### src/rtl/mux_arb_pkg.sv
// rtl/mux_arb_pkg.sv - shared types and helpers for the registered N-channel selector
package mux_arb_pkg;

    typedef enum logic {
        MODE_SEL = 1'b0,
        MODE_RR  = 1'b1
    } mode_e;

    // Index width for an n-channel selector, never narrower than one bit
    function automatic int sel_width(input int n);
        return ($clog2(n) > 1) ? $clog2(n) : 1;
    endfunction

endpackage

### src/rtl/rr_arbiter.sv
// rtl/rr_arbiter.sv - round-robin grant search starting one past ptr, modulo N
module rr_arbiter #(
    parameter int N    = 4,
    parameter int SELW = 2
) (
    input  logic [N-1:0]    req,
    input  logic [SELW-1:0] ptr,
    input  logic            advance,
    output logic [N-1:0]    gnt,
    output logic [SELW-1:0] gnt_idx,
    output logic [SELW-1:0] ptr_next
);

    logic found;
    int   idx;

    // First requester after ptr wins; ptr itself is checked last
    always_comb begin
        gnt     = '0;
        gnt_idx = '0;
        found   = 1'b0;
        idx     = 0;
        for (int k = 1; k <= N; k++) begin
            idx = (int'(ptr) + k) % N;
            if (!found && req[idx]) begin
                found        = 1'b1;
                gnt[idx]     = 1'b1;
                gnt_idx      = SELW'(idx);
            end
        end
    end

    // Pointer moves to the winner only when its beat is actually taken
    assign ptr_next = (advance && found) ? gnt_idx : ptr;

endmodule

### src/rtl/mux_arb_reg.sv
// rtl/mux_arb_reg.sv - registered N:1 stream selector, round-robin mode under MUX_RR_EN
module mux_arb_reg
    import mux_arb_pkg::*;
#(
    parameter int N    = 4,
    parameter int W    = 8,
    parameter int SELW = sel_width(N)
) (
    input  logic            clk,
    input  logic            rst_n,
    input  logic [N*W-1:0]  in_data,
    input  logic [N-1:0]    in_valid,
    output logic [N-1:0]    in_ready,
    input  logic [SELW-1:0] sel,
    input  logic            mode,
    output logic [W-1:0]    out_data,
    output logic            out_valid,
    input  logic            out_ready,
    output logic [SELW-1:0] out_sel
);

    logic            can_load;
    logic            xfer;
    logic [N-1:0]    sel_gnt;
    logic [N-1:0]    grant;
    logic [SELW-1:0] grant_idx;

    assign can_load = !out_valid || out_ready;

    // Explicit select: an out-of-range index never grants anything
    always_comb begin
        sel_gnt = '0;
        if (int'(sel) < N) begin
            sel_gnt[sel] = in_valid[sel];
        end
    end

`ifdef MUX_RR_EN
    logic            rr_mode;
    logic [SELW-1:0] ptr;
    logic [SELW-1:0] ptr_next;
    logic [N-1:0]    rr_gnt;
    logic [SELW-1:0] rr_idx;

    assign rr_mode = (mode_e'(mode) == MODE_RR);

    rr_arbiter #(
        .N    (N),
        .SELW (SELW)
    ) u_rr_arbiter (
        .req      (in_valid),
        .ptr      (ptr),
        .advance  (xfer && rr_mode),
        .gnt      (rr_gnt),
        .gnt_idx  (rr_idx),
        .ptr_next (ptr_next)
    );

    assign grant     = rr_mode ? rr_gnt : sel_gnt;
    assign grant_idx = rr_mode ? rr_idx : sel;

    // Round-robin pointer; starts at N-1 so channel 0 is searched first
    always_ff @(posedge clk or negedge rst_n) begin
        if (!rst_n) begin
            ptr <= SELW'(N - 1);
        end else begin
            ptr <= ptr_next;
        end
    end
`else
    logic unused_mode;
    assign unused_mode = mode;
    assign grant       = sel_gnt;
    assign grant_idx   = sel;
`endif

    assign in_ready = (rst_n && can_load) ? grant : '0;
    assign xfer     = |(in_valid & in_ready);

    // One-beat output buffer: load on transfer, drain on consume
    always_ff @(posedge clk or negedge rst_n) begin
        if (!rst_n) begin
            out_valid <= 1'b0;
            out_data  <= '0;
            out_sel   <= '0;
        end else if (xfer) begin
            out_valid <= 1'b1;
            out_data  <= in_data[grant_idx*W +: W];
            out_sel   <= grant_idx;
        end else if (out_ready) begin
            out_valid <= 1'b0;
        end
    end

endmodule

### config.mk
export PLATFORM = ihp-sg13g2
export DESIGN_NAME = mux_arb_reg
export DESIGN_NICKNAME = d
export VERILOG_FILES = /design/src/rtl/mux_arb_pkg.sv /design/src/rtl/rr_arbiter.sv /design/src/rtl/mux_arb_reg.sv
export SDC_FILE = /design/constraint.sdc
export NUM_CORES = 1
export LEC_CHECK = 0
export BUFFER_PORTS_ARGS = -buffer_cell sg13g2_buf_2
export CAP_MARGIN = 0
export CORE_AREA = 20 20 83 86
export CTS_CLUSTER_DIAMETER = 40
export CTS_CLUSTER_SIZE = 5
export DETAILED_ROUTE_END_ITERATION = 8
export DIE_AREA = 0 0 103 106
export PLACE_DENSITY_LB_ADDON = 0.3
export SYNTH_ARGS = -nofsm -noshare
export SYNTH_HDL_FRONTEND = slang
export SYNTH_SLANG_ARGS = --single-unit
### constraint.sdc
create_clock -name clk -period 1.6 [get_ports clk]
set_input_delay 0 -clock clk [delete_from_list [all_inputs] [get_ports clk]]
set_output_delay 0 -clock clk [all_outputs]
set_load 0.02 [all_outputs]
==> results.json, run 1 <==
{
  "antenna_found_initial": 0,
  "tns_ns": 0,
  "finalNonFillerCells": 112,
  "placementRows": 16,
  "cts_setup_buffers": 0,
  "htreeDepth": 1,
  "path_cells": "nand2b_2, nand3_1, o21ai_1, buf_1, mux2_1",
  "synthTopCellsByArea": "dfrbpq_1 (44%), mux4_1 (25%), mux2_1 (15%)",
  "grt_pass1_wl_microns": 5180,
  "p_int_uw": 634,
  "n_tap_cell": 0,
  "setup.worst_path.start_class": "flop",
  "grt_use_total_pct": 4.63,
  "die-area_sq_um": 10900,
  "io_buffers": 55,
  "holdBufCountCts": 0,
  "crit_required_ns": 1.65,
  "cts.path.max_buffers": 2,
  "hold_ws_ns": 0.0472,
  "io_pins": 57,
  "max_stage_delay_ns": 0.20,
  "rsz0062_at_grt": "false",
  "crit_arrival_ns": 1.13,
  "swShare_pct": 23.3,
  "die_h_microns": 106,
  "setup_violations": 0,
  "synth_top_cell_by_area": "dfrbpq_1",
  "grt_pass1_vias": 670,
  "r2r-end": "out_sel[1]",
  "initial_core_util_pct": 32.6,
  "ys_warn_count": 1,
  "netlist.area_leader.share_pct": 43.7,
  "r2r_start": "out_valid",
  "diodes": 0,
  "max_cap_viol_count": 0,
  "fin_crit_ns": 1.08,
  "reg2reg_slack_ns": 0.52,
  "clkTransAtPathRegs_ns": 0.07,
  "finalWeightedCongestion": 0.588,
  "wirelength_microns": 3590,
  "drt-initial-drc-count": 22,
  "cts_root_buffer": "buf_2",
  "vias": 575,
  "worst_pin_slew_ns": 0.279,
  "ir_drop_v": 0.00487,
  "cts_resized": 0,
  "clk_latency_ns": 0.17,
  "drive_gt1_share_pct": 52.7,
  "syn_to_final_growth_pct": 42.3,
  "route.detailed.drc": 0,
  "critPathKind": "flop to flop",
  "cp_slowest_cell": "dfrbpq_1",
  "core_area_sq_um": 3770,
  "grt-ovfl-total": 0,
  "viasPerCell": 5.13,
  "place_area_sq_um": 1720,
  "syn_inst": 50,
  "hold_viol": 0,
  "fmax_mhz": 925,
  "rr_worst_depth": 5,
  "dr.pass1.iters": 4,
  "power_uw": 827,
  "power_density_nw_per_um2": 472,
  "synth_cell_type_count": 15,
  "fin_area_sq_um": 1750,
  "p_leak_uw": 0.137,
  "cts_buffers": 3,
  "crit_path_end_kind": "flop",
  "cp_max_fo": 6,
  "status": "finished, final reports clean",
  "avgSynthCellArea_sq_um": 24.6,
  "clock_skew_ns": 0.00610,
  "grt_max_degree": 9,
  "clock-sinks": 11,
  "synth_nets": 92,
  "comb_power_share_pct": 29.0,
  "clkPwrFrac_pct": 12.0,
  "hpwl_microns": 3180,
  "power.switching_uw": 193,
  "final_max_slew_viol_count": 0,
  "antenna_left": 0,
  "tritoncts": "built",
  "relSlewSlack_pct": 88.9,
  "synth-seq-cells": 11,
  "hold_class": "input port to async pin",
  "final_cell_mix": "buf_2 (58), dfrbpq_1 (11), mux2_1 (10), mux4_1 (8), buf_1 (6)",
  "placedCellCount": 108,
  "drv_fanout": 0,
  "nets": 155,
  "die_width_microns": 103,
  "drt-wirelength-per-cell_microns": 32.1,
  "seqPwrFrac_pct": 58.9,
  "syn_area_sq_um": 1230,
  "seq_area_frac_synth_pct": 43.7,
  "final_common_cell": "buf_2",
  "fin_crit_sh_pct": 67.6
}
==> how the worst max path moves through the flow <==
stage,startpoint,end,depth (start not counted)
2_1_floorplan,out_valid,out_sel[1],5
3_3_place_gp,out_valid,out_data[4],5
3_5_place_dp,out_valid,out_sel[1],5
4_1_cts,out_valid,out_sel[1],5
5_1_grt,out_valid,out_sel[1],5
6_report,out_valid,out_sel[1],5
==> state kept, by name, indices dropped and copies added, names as in the netlist <==
register   count
out_data       8
out_sel        2
out_valid      1
==> synthesized netlist by cell type <==
| library cell | number |
|---|---|
| buf_1 | 1 |
| o21ai_1 | 2 |
| nor2_1 | 3 |
| nand2b_1 | 2 |
| nand2b_2 | 1 |
| buf_8 | 2 |
| mux2_1 | 10 |
| nand2_1 | 3 |
| nand3_1 | 2 |
| inv_1 | 2 |
| mux4_1 | 8 |
| and2_1 | 1 |
| dfrbpq_1 | 11 |
| nand4_1 | 1 |
| nor3_1 | 1 |
==> power groups by stage <==
stage	registers [uW]	clock network, uW	logic [uW]
floorplan	534	0	93.1
global placement	493	0	242
detailed placement	494	0	245
CTS	488	102	246
global route	493	108	260
finish	487	99.6	240
==> through the flow <==
step	worst slack, ns	utilization [%]
after floorplan	0.643	-
after global placement	0.547	45.6
after detailed placement	0.530	45.6
after CTS	0.497	46.4
after global routing	0.399	46.4
final	0.518	46.4
==> layout make-up <==
cell class | count | area (sq um)
Timing Repair Buffer | 61 | 543
Sequential cell | 11 | 539
Clock inverter | 1 | 5.44
Inverter | 2 | 10.9
Clock buffer | 3 | 27.2
Multi-Input combinational cell | 34 | 628
Fill cell | 231 | 2020
==> per-layer routing <==
metal   global-route usage, %  wire (microns)  up-vias  share of wire [%]
Metal3                   7.64            1700        4                 47
Metal2                   11.4            1880      243                 52
Metal1                      -               -      328                  -
Metal4                      0               6        0               0.17
Metal5                      0               0        -                  0
==> logic make-up after synthesis <==
family          after synthesis  share of synthesized area (%)
simple gates                 14                           10.0
mux                          18                           39.5
flops                        11                           43.7
buf+inv                       5                           5.30
compound gates                2                           1.47
==> critical path: cells and delay by family, from the launching register on <==
family	cells	cell delay [ns]
multiplexers	1	0.20
AND/OR/NAND/NOR	2	0.22
buffers and inverters	1	0.20
flip-flops	1	0.20
AO/OA/AOI/OAI	1	0.15
No activity file was read; power rests on OpenSTA's default activity.
==> run 2: changes to the inputs <==
==> constraint.sdc (replaced) <==
create_clock -name clk -period 0.9 [get_ports clk]
set_input_delay 0 -clock clk [delete_from_list [all_inputs] [get_ports clk]]
set_output_delay 0 -clock clk [all_outputs]
set_load 0.02 [all_outputs]
==> run 2 against run 1 <==
Effect of this change: power up 79%; combinational power up 83%; sequential cell count is the same; core utilization up 1.3 points; setup slack worse by 0.50 ns; worst hold slack improved by 0.072 ns; largest cell class unchanged.
==> results.json, run 2 (synthesized netlist as in run 1, its figures left out) <==
{
  "status": "finished, final reports clean",
  "final_common_cell": "buf_2",
  "placedCellCount": 112,
  "cts_root_buffer": "buf_2",
  "cts.path.max_buffers": 2,
  "fill_cells": 221,
  "clkTransAtPathRegs_ns": 0.07,
  "drive_gt1_share_pct": 55.2,
  "initial_core_util_pct": 32.6,
  "syn_to_final_growth_pct": 46.2,
  "grt_pass1_vias": 694,
  "fin_crit_ns": 0.878,
  "finalNonFillerCells": 116,
  "ir_drop_v": 0.00492,
  "die-area_sq_um": 10900,
  "setup_violations": 0,
  "hpwl_microns": 3260,
  "fin_area_sq_um": 1800,
  "top_register": "out_data",
  "htreeDepth": 1,
  "grt-ovfl-total": 0,
  "crit_required_ns": 0.95,
  "drv_fanout": 0,
  "grt_pass1_wl_microns": 5300,
  "finalWeightedCongestion": 0.551,
  "holdPathStages": 4,
  "dr.pass1.iters": 5,
  "clk_latency_ns": 0.17,
  "final_cell_mix": "buf_2 (60), mux2_1 (10), dfrbpq_1 (10), mux4_1 (8), buf_1 (7)",
  "reg_top3": "out_data: 8 flops, out_sel: 2 flops, out_valid: 1 flops",
  "placementRows": 16,
  "clock_skew_ns": 0.00814,
  "relSlewSlack_pct": 89.5,
  "largest_reg_flops": 8,
  "drt-wirelength-per-cell_microns": 31.6,
  "rsz0062_at_grt": "true",
  "critPathKind": "flop to flop",
  "grt_use_total_pct": 4.80,
  "fmax_mhz": 1140,
  "holdBufCountCts": 0,
  "p_leak_uw": 0.136,
  "route.detailed.drc": 0,
  "antenna_found_initial": 0,
  "io_buffers": 55,
  "multi_input_area_sq_um": 635,
  "hold_class": "input port to flop",
  "drt-initial-drc-count": 39,
  "nets": 159,
  "clock-sinks": 11,
  "rr_worst_depth": 5,
  "n_tap_cell": 0,
  "diodes": 0,
  "max_cap_viol_count": 0,
  "core_area_sq_um": 3770,
  "hold_viol": 0,
  "setup.worst_path.start_class": "flop",
  "regArea_sq_um": 541,
  "cp_max_fo": 4,
  "wirelength_microns": 3670,
  "grt_max_degree": 8,
  "reg2reg_slack_ns": 0.02,
  "die_width_microns": 103,
  "crit_path_end_kind": "flop",
  "die_h_microns": 106,
  "place_area_sq_um": 1750,
  "vias": 598,
  "worst_pin_slew_ns": 0.263,
  "io_pins": 57,
  "crit_arrival_ns": 0.93,
  "cts_buffers": 3,
  "fin_crit_sh_pct": 97.6,
  "power_density_nw_per_um2": 822,
  "antenna_left": 0,
  "final_max_slew_viol_count": 0,
  "viasPerCell": 5.16,
  "tritoncts": "built"
}
-- run 2: cell count changes in the layout (fill, tap and decap cells not counted) --
cell      previous run  this run
buf_1                6         7
dfrbpq_1            11        10
nor3_2               0         1
buf_4                0         1
dfrbpq_2             0         1
nor3_1               1         0
buf_2               58        60
-- run 2: final cells by class --
| type | instances | share of cell area (%) |
|---|---|---|
| multi-input cells | 34 | 35.2 |
| repair buffers | 65 | 32.3 |
| flip-flops and latches | 11 | 30.0 |
| clock buffers | 3 | 1.51 |
| inverters | 2 | 0.604 |
| clock inverters | 1 | 0.302 |
-- run 2: power by group --
part	switching [uW]	internal (uW)
clock network	103	70.0
logic	198	239
registers	42.9	827
total	344	1140
-- run 2: per-layer routing --
| metal | vias to the layer above | GRT usage (%) | wire [microns] |
|---|---|---|---|
| Metal1 | 337 | - | - |
| Metal2 | 258 | 13.0 | 2090 |
| Metal3 | 3 | 7.08 | 1550 |
| Metal4 | 0 | 0 | 24 |
| Metal5 | - | 0 | 0 |
-- run 2: worst max-delay path, stage by stage (launching register included) --
cell and delay, ns:
dfrbpq_2 0.20, nand2b_2 0.04, nand3_1 0.09, o21ai_1 0.13, buf_2 0.14, mux2_1 0.17
-- run 2: metrics by stage --
| step | hold slack (ns) | power, uW | util (%) | setup WS (ns) | TNS (ns) |
|---|---|---|---|---|---|
| final | 0.119 | 1480 | 47.7 | 0.0218 | 0 |
| after CTS | 0.114 | 1490 | 47.6 | 0.00180 | 0 |
| after floorplan | 0.0895 | 1120 | - | -0.0236 | -0.202 |
| after global routing | 0.102 | 1550 | 47.7 | -0.0665 | -0.466 |
| after detailed placement | 0.222 | 1320 | 46.5 | -0.00241 | -0.00241 |
| after global placement | 0.217 | 1310 | 46.5 | 0.0307 | 0 |
-- run 2: repair_timing --
item | in CTS | in global routing
setup buffers | 1 | 0
setup endpoints to repair | 9 | 12
hold endpoints to repair | 0 | 0
resized for setup | 1 | 2
pin swaps | 2 | 3
-- run 2: worst paths after layout --
path                              from     endpoint
max                          out_valid   out_sel[1]
min                        in_valid[1]   out_sel[0]
max reg2reg                  out_valid   out_sel[1]
min reg2reg                 out_sel[0]   out_sel[0]
max in group asynchronous        rst_n  out_data[6]
min in group asynchronous        rst_n   out_sel[0]
==> run 3: changes to the inputs <==
--- a/config.mk
+++ b/config.mk
@@ -12,7 +12,8 @@
 export CTS_CLUSTER_SIZE = 5
 export DETAILED_ROUTE_END_ITERATION = 8
 export DIE_AREA = 0 0 103 106
-export PLACE_DENSITY_LB_ADDON = 0.3
+export PLACE_DENSITY = 0.66
 export SYNTH_ARGS = -nofsm -noshare
 export SYNTH_HDL_FRONTEND = slang
 export SYNTH_SLANG_ARGS = --single-unit
+export TNS_END_PERCENT = 1
==> run 3 against run 2 <==
Effect of this change: fmax is 2.3% lower; worst hold slack improved by 0.028 ns; critical endpoint is now out_data[1]; sequential power barely moved; cell count is 4.3% higher; sequential share of layout area shrank 0.56 points; sequential cell count stayed put; die area is the same; global-route usage decreased by 0.058 points; clock-buffer cell count is the same; via count is 2.7% higher; power barely moved; largest cell class unchanged; clock skew down 0.0077 ns.
==> results.json, run 3 (synthesized netlist as in run 1, its figures left out) <==
{
  "status": "finished, final reports clean",
  "die_width_microns": 103,
  "wirelength_microns": 3660,
  "cts.path.max_buffers": 2,
  "holdBufCountCts": 0,
  "die-area_sq_um": 10900,
  "grt_max_degree": 7,
  "n_tap_cell": 0,
  "grt_use_metal3_pct": 7.77,
  "final_cell_mix": "buf_2 (59), buf_1 (13), mux2_1 (10), dfrbpq_1 (10), mux4_1 (8)",
  "layout_setup_ws_ns": 0.000773,
  "crit_arrival_ns": 0.95,
  "grtUsagemetal4_pct": 0,
  "largest_reg_flops": 8,
  "grt_use_total_pct": 4.74,
  "cts_buffers": 3,
  "fin_crit_ns": 0.899,
  "antenna_found_initial": 0,
  "relSlewSlack_pct": 89.5,
  "hpwl_microns": 3300,
  "crit_required_ns": 0.95,
  "finalWeightedCongestion": 0.575,
  "path_cells": "nand2b_2, nand3_1, o21ai_1, buf_4, mux2_1",
  "grt-ovfl-total": 0,
  "max_stage_delay_ns": 0.20,
  "rr_worst_depth": 5,
  "setup.worst_path.start_class": "flop",
  "cts_root_buffer": "buf_2",
  "antenna_left": 0,
  "crit_path_end_kind": "flop",
  "drt-initial-drc-count": 27,
  "max_cap_viol_count": 0,
  "p_leak_uw": 0.132,
  "cp_slowest_cell": "dfrbpq_2",
  "fmax_mhz": 1110,
  "reg2reg_slack_ns": 0.0008,
  "io_pins": 57,
  "initial_core_util_pct": 32.6,
  "hold_class": "input port to flop",
  "core_area_sq_um": 3770,
  "route.detailed.drc": 0,
  "hold_start": "out_ready",
  "drv_fanout": 0,
  "tns_ns": 0,
  "holdPathStages": 4,
  "clock_skew_ns": 0.000430,
  "syn_to_final_growth_pct": 49.0,
  "setup_violations": 0,
  "final_max_slew_viol_count": 0,
  "clkTransAtPathRegs_ns": 0.06,
  "io_buffers": 55,
  "grt_pass1_wl_microns": 5360,
  "r2r_start": "out_valid",
  "drt-wirelength-per-cell_microns": 30.3,
  "critPathKind": "flop to flop",
  "diodes": 0,
  "top_register": "out_data",
  "hold_viol": 0,
  "grt_busiest_layer": "Metal2",
  "placementRows": 16,
  "reg_top3": "out_data: 8 flops, out_sel: 2 flops, out_valid: 1 flops",
  "die_h_microns": 106,
  "rsz0062_at_grt": "true",
  "clk_latency_ns": 0.16,
  "tritoncts": "built",
  "grt_pass1_vias": 710,
  "fin_crit_sh_pct": 99.9,
  "dr.pass1.iters": 2,
  "drive_gt1_share_pct": 52.1,
  "final_common_cell": "buf_2",
  "vias": 614,
  "htreeDepth": 1,
  "power_uw": 1480,
  "use_metal2_pct": 11.8,
  "worst_pin_slew_ns": 0.264,
  "power_density_nw_per_um2": 807,
  "clock-sinks": 11,
  "viasPerCell": 5.07,
  "ir_drop_v": 0.00194,
  "dp_slack_ns": -0.00443,
  "cp_max_fo": 6,
  "startpoint": "out_valid",
  "nets": 164,
  "cts_setup_buffers": 0
}
## run 3: layer usage
layer / wire length (microns) / vias to the layer above
Metal3: 1680 / 0
Metal4: 0 / 0
Metal1: - / 349
Metal2: 1980 / 265
Metal5: 0 / -
## run 3: per-stage QoR
step                hold WS [ns]  utilization (%)  area [sq um]  std cells
floorplan                 0.0895                -          1230         50
global placement           0.216             47.6          1800        117
detailed placement         0.225             47.6          1800        117
CTS                        0.139             48.5          1830        121
global route               0.158             48.7          1840        121
finish                     0.147             48.7          1840        121
## run 3: worst paths after layout
kind                                to
max                        out_data[1]
min                          out_valid
max reg2reg                out_data[1]
min reg2reg                 out_sel[0]
max in group asynchronous   out_sel[0]
min in group asynchronous  out_data[2]
## run 3: area by class of cell
type,instances,area [sq um]
clock buffers,3,27.2
clock inverters,1,5.44
fillers,230,1940
inverters,2,10.9
multi-input cells,34,635
flip-flops and latches,11,541
repair buffers,70,617
## run 3: power by group
group	total [uW]	internal (uW)	switching (uW)
logic	450	243	207
clock network	162	69.7	91.7
registers	870	828	42.1
## run 3: worst max-delay path: cells and delay by family, from the launching register on
family / cells / cell delay (ns)
flops: 1 / 0.20
compound gates: 1 / 0.14
mux: 1 / 0.16
buf+inv: 1 / 0.15
simple gates: 2 / 0.14
## run 3: repair_timing
item	CTS	global route
endpoints found under the setup margin	9	10
gates cloned	0	0
pin swaps	2	1
gates resized for setup	0	1
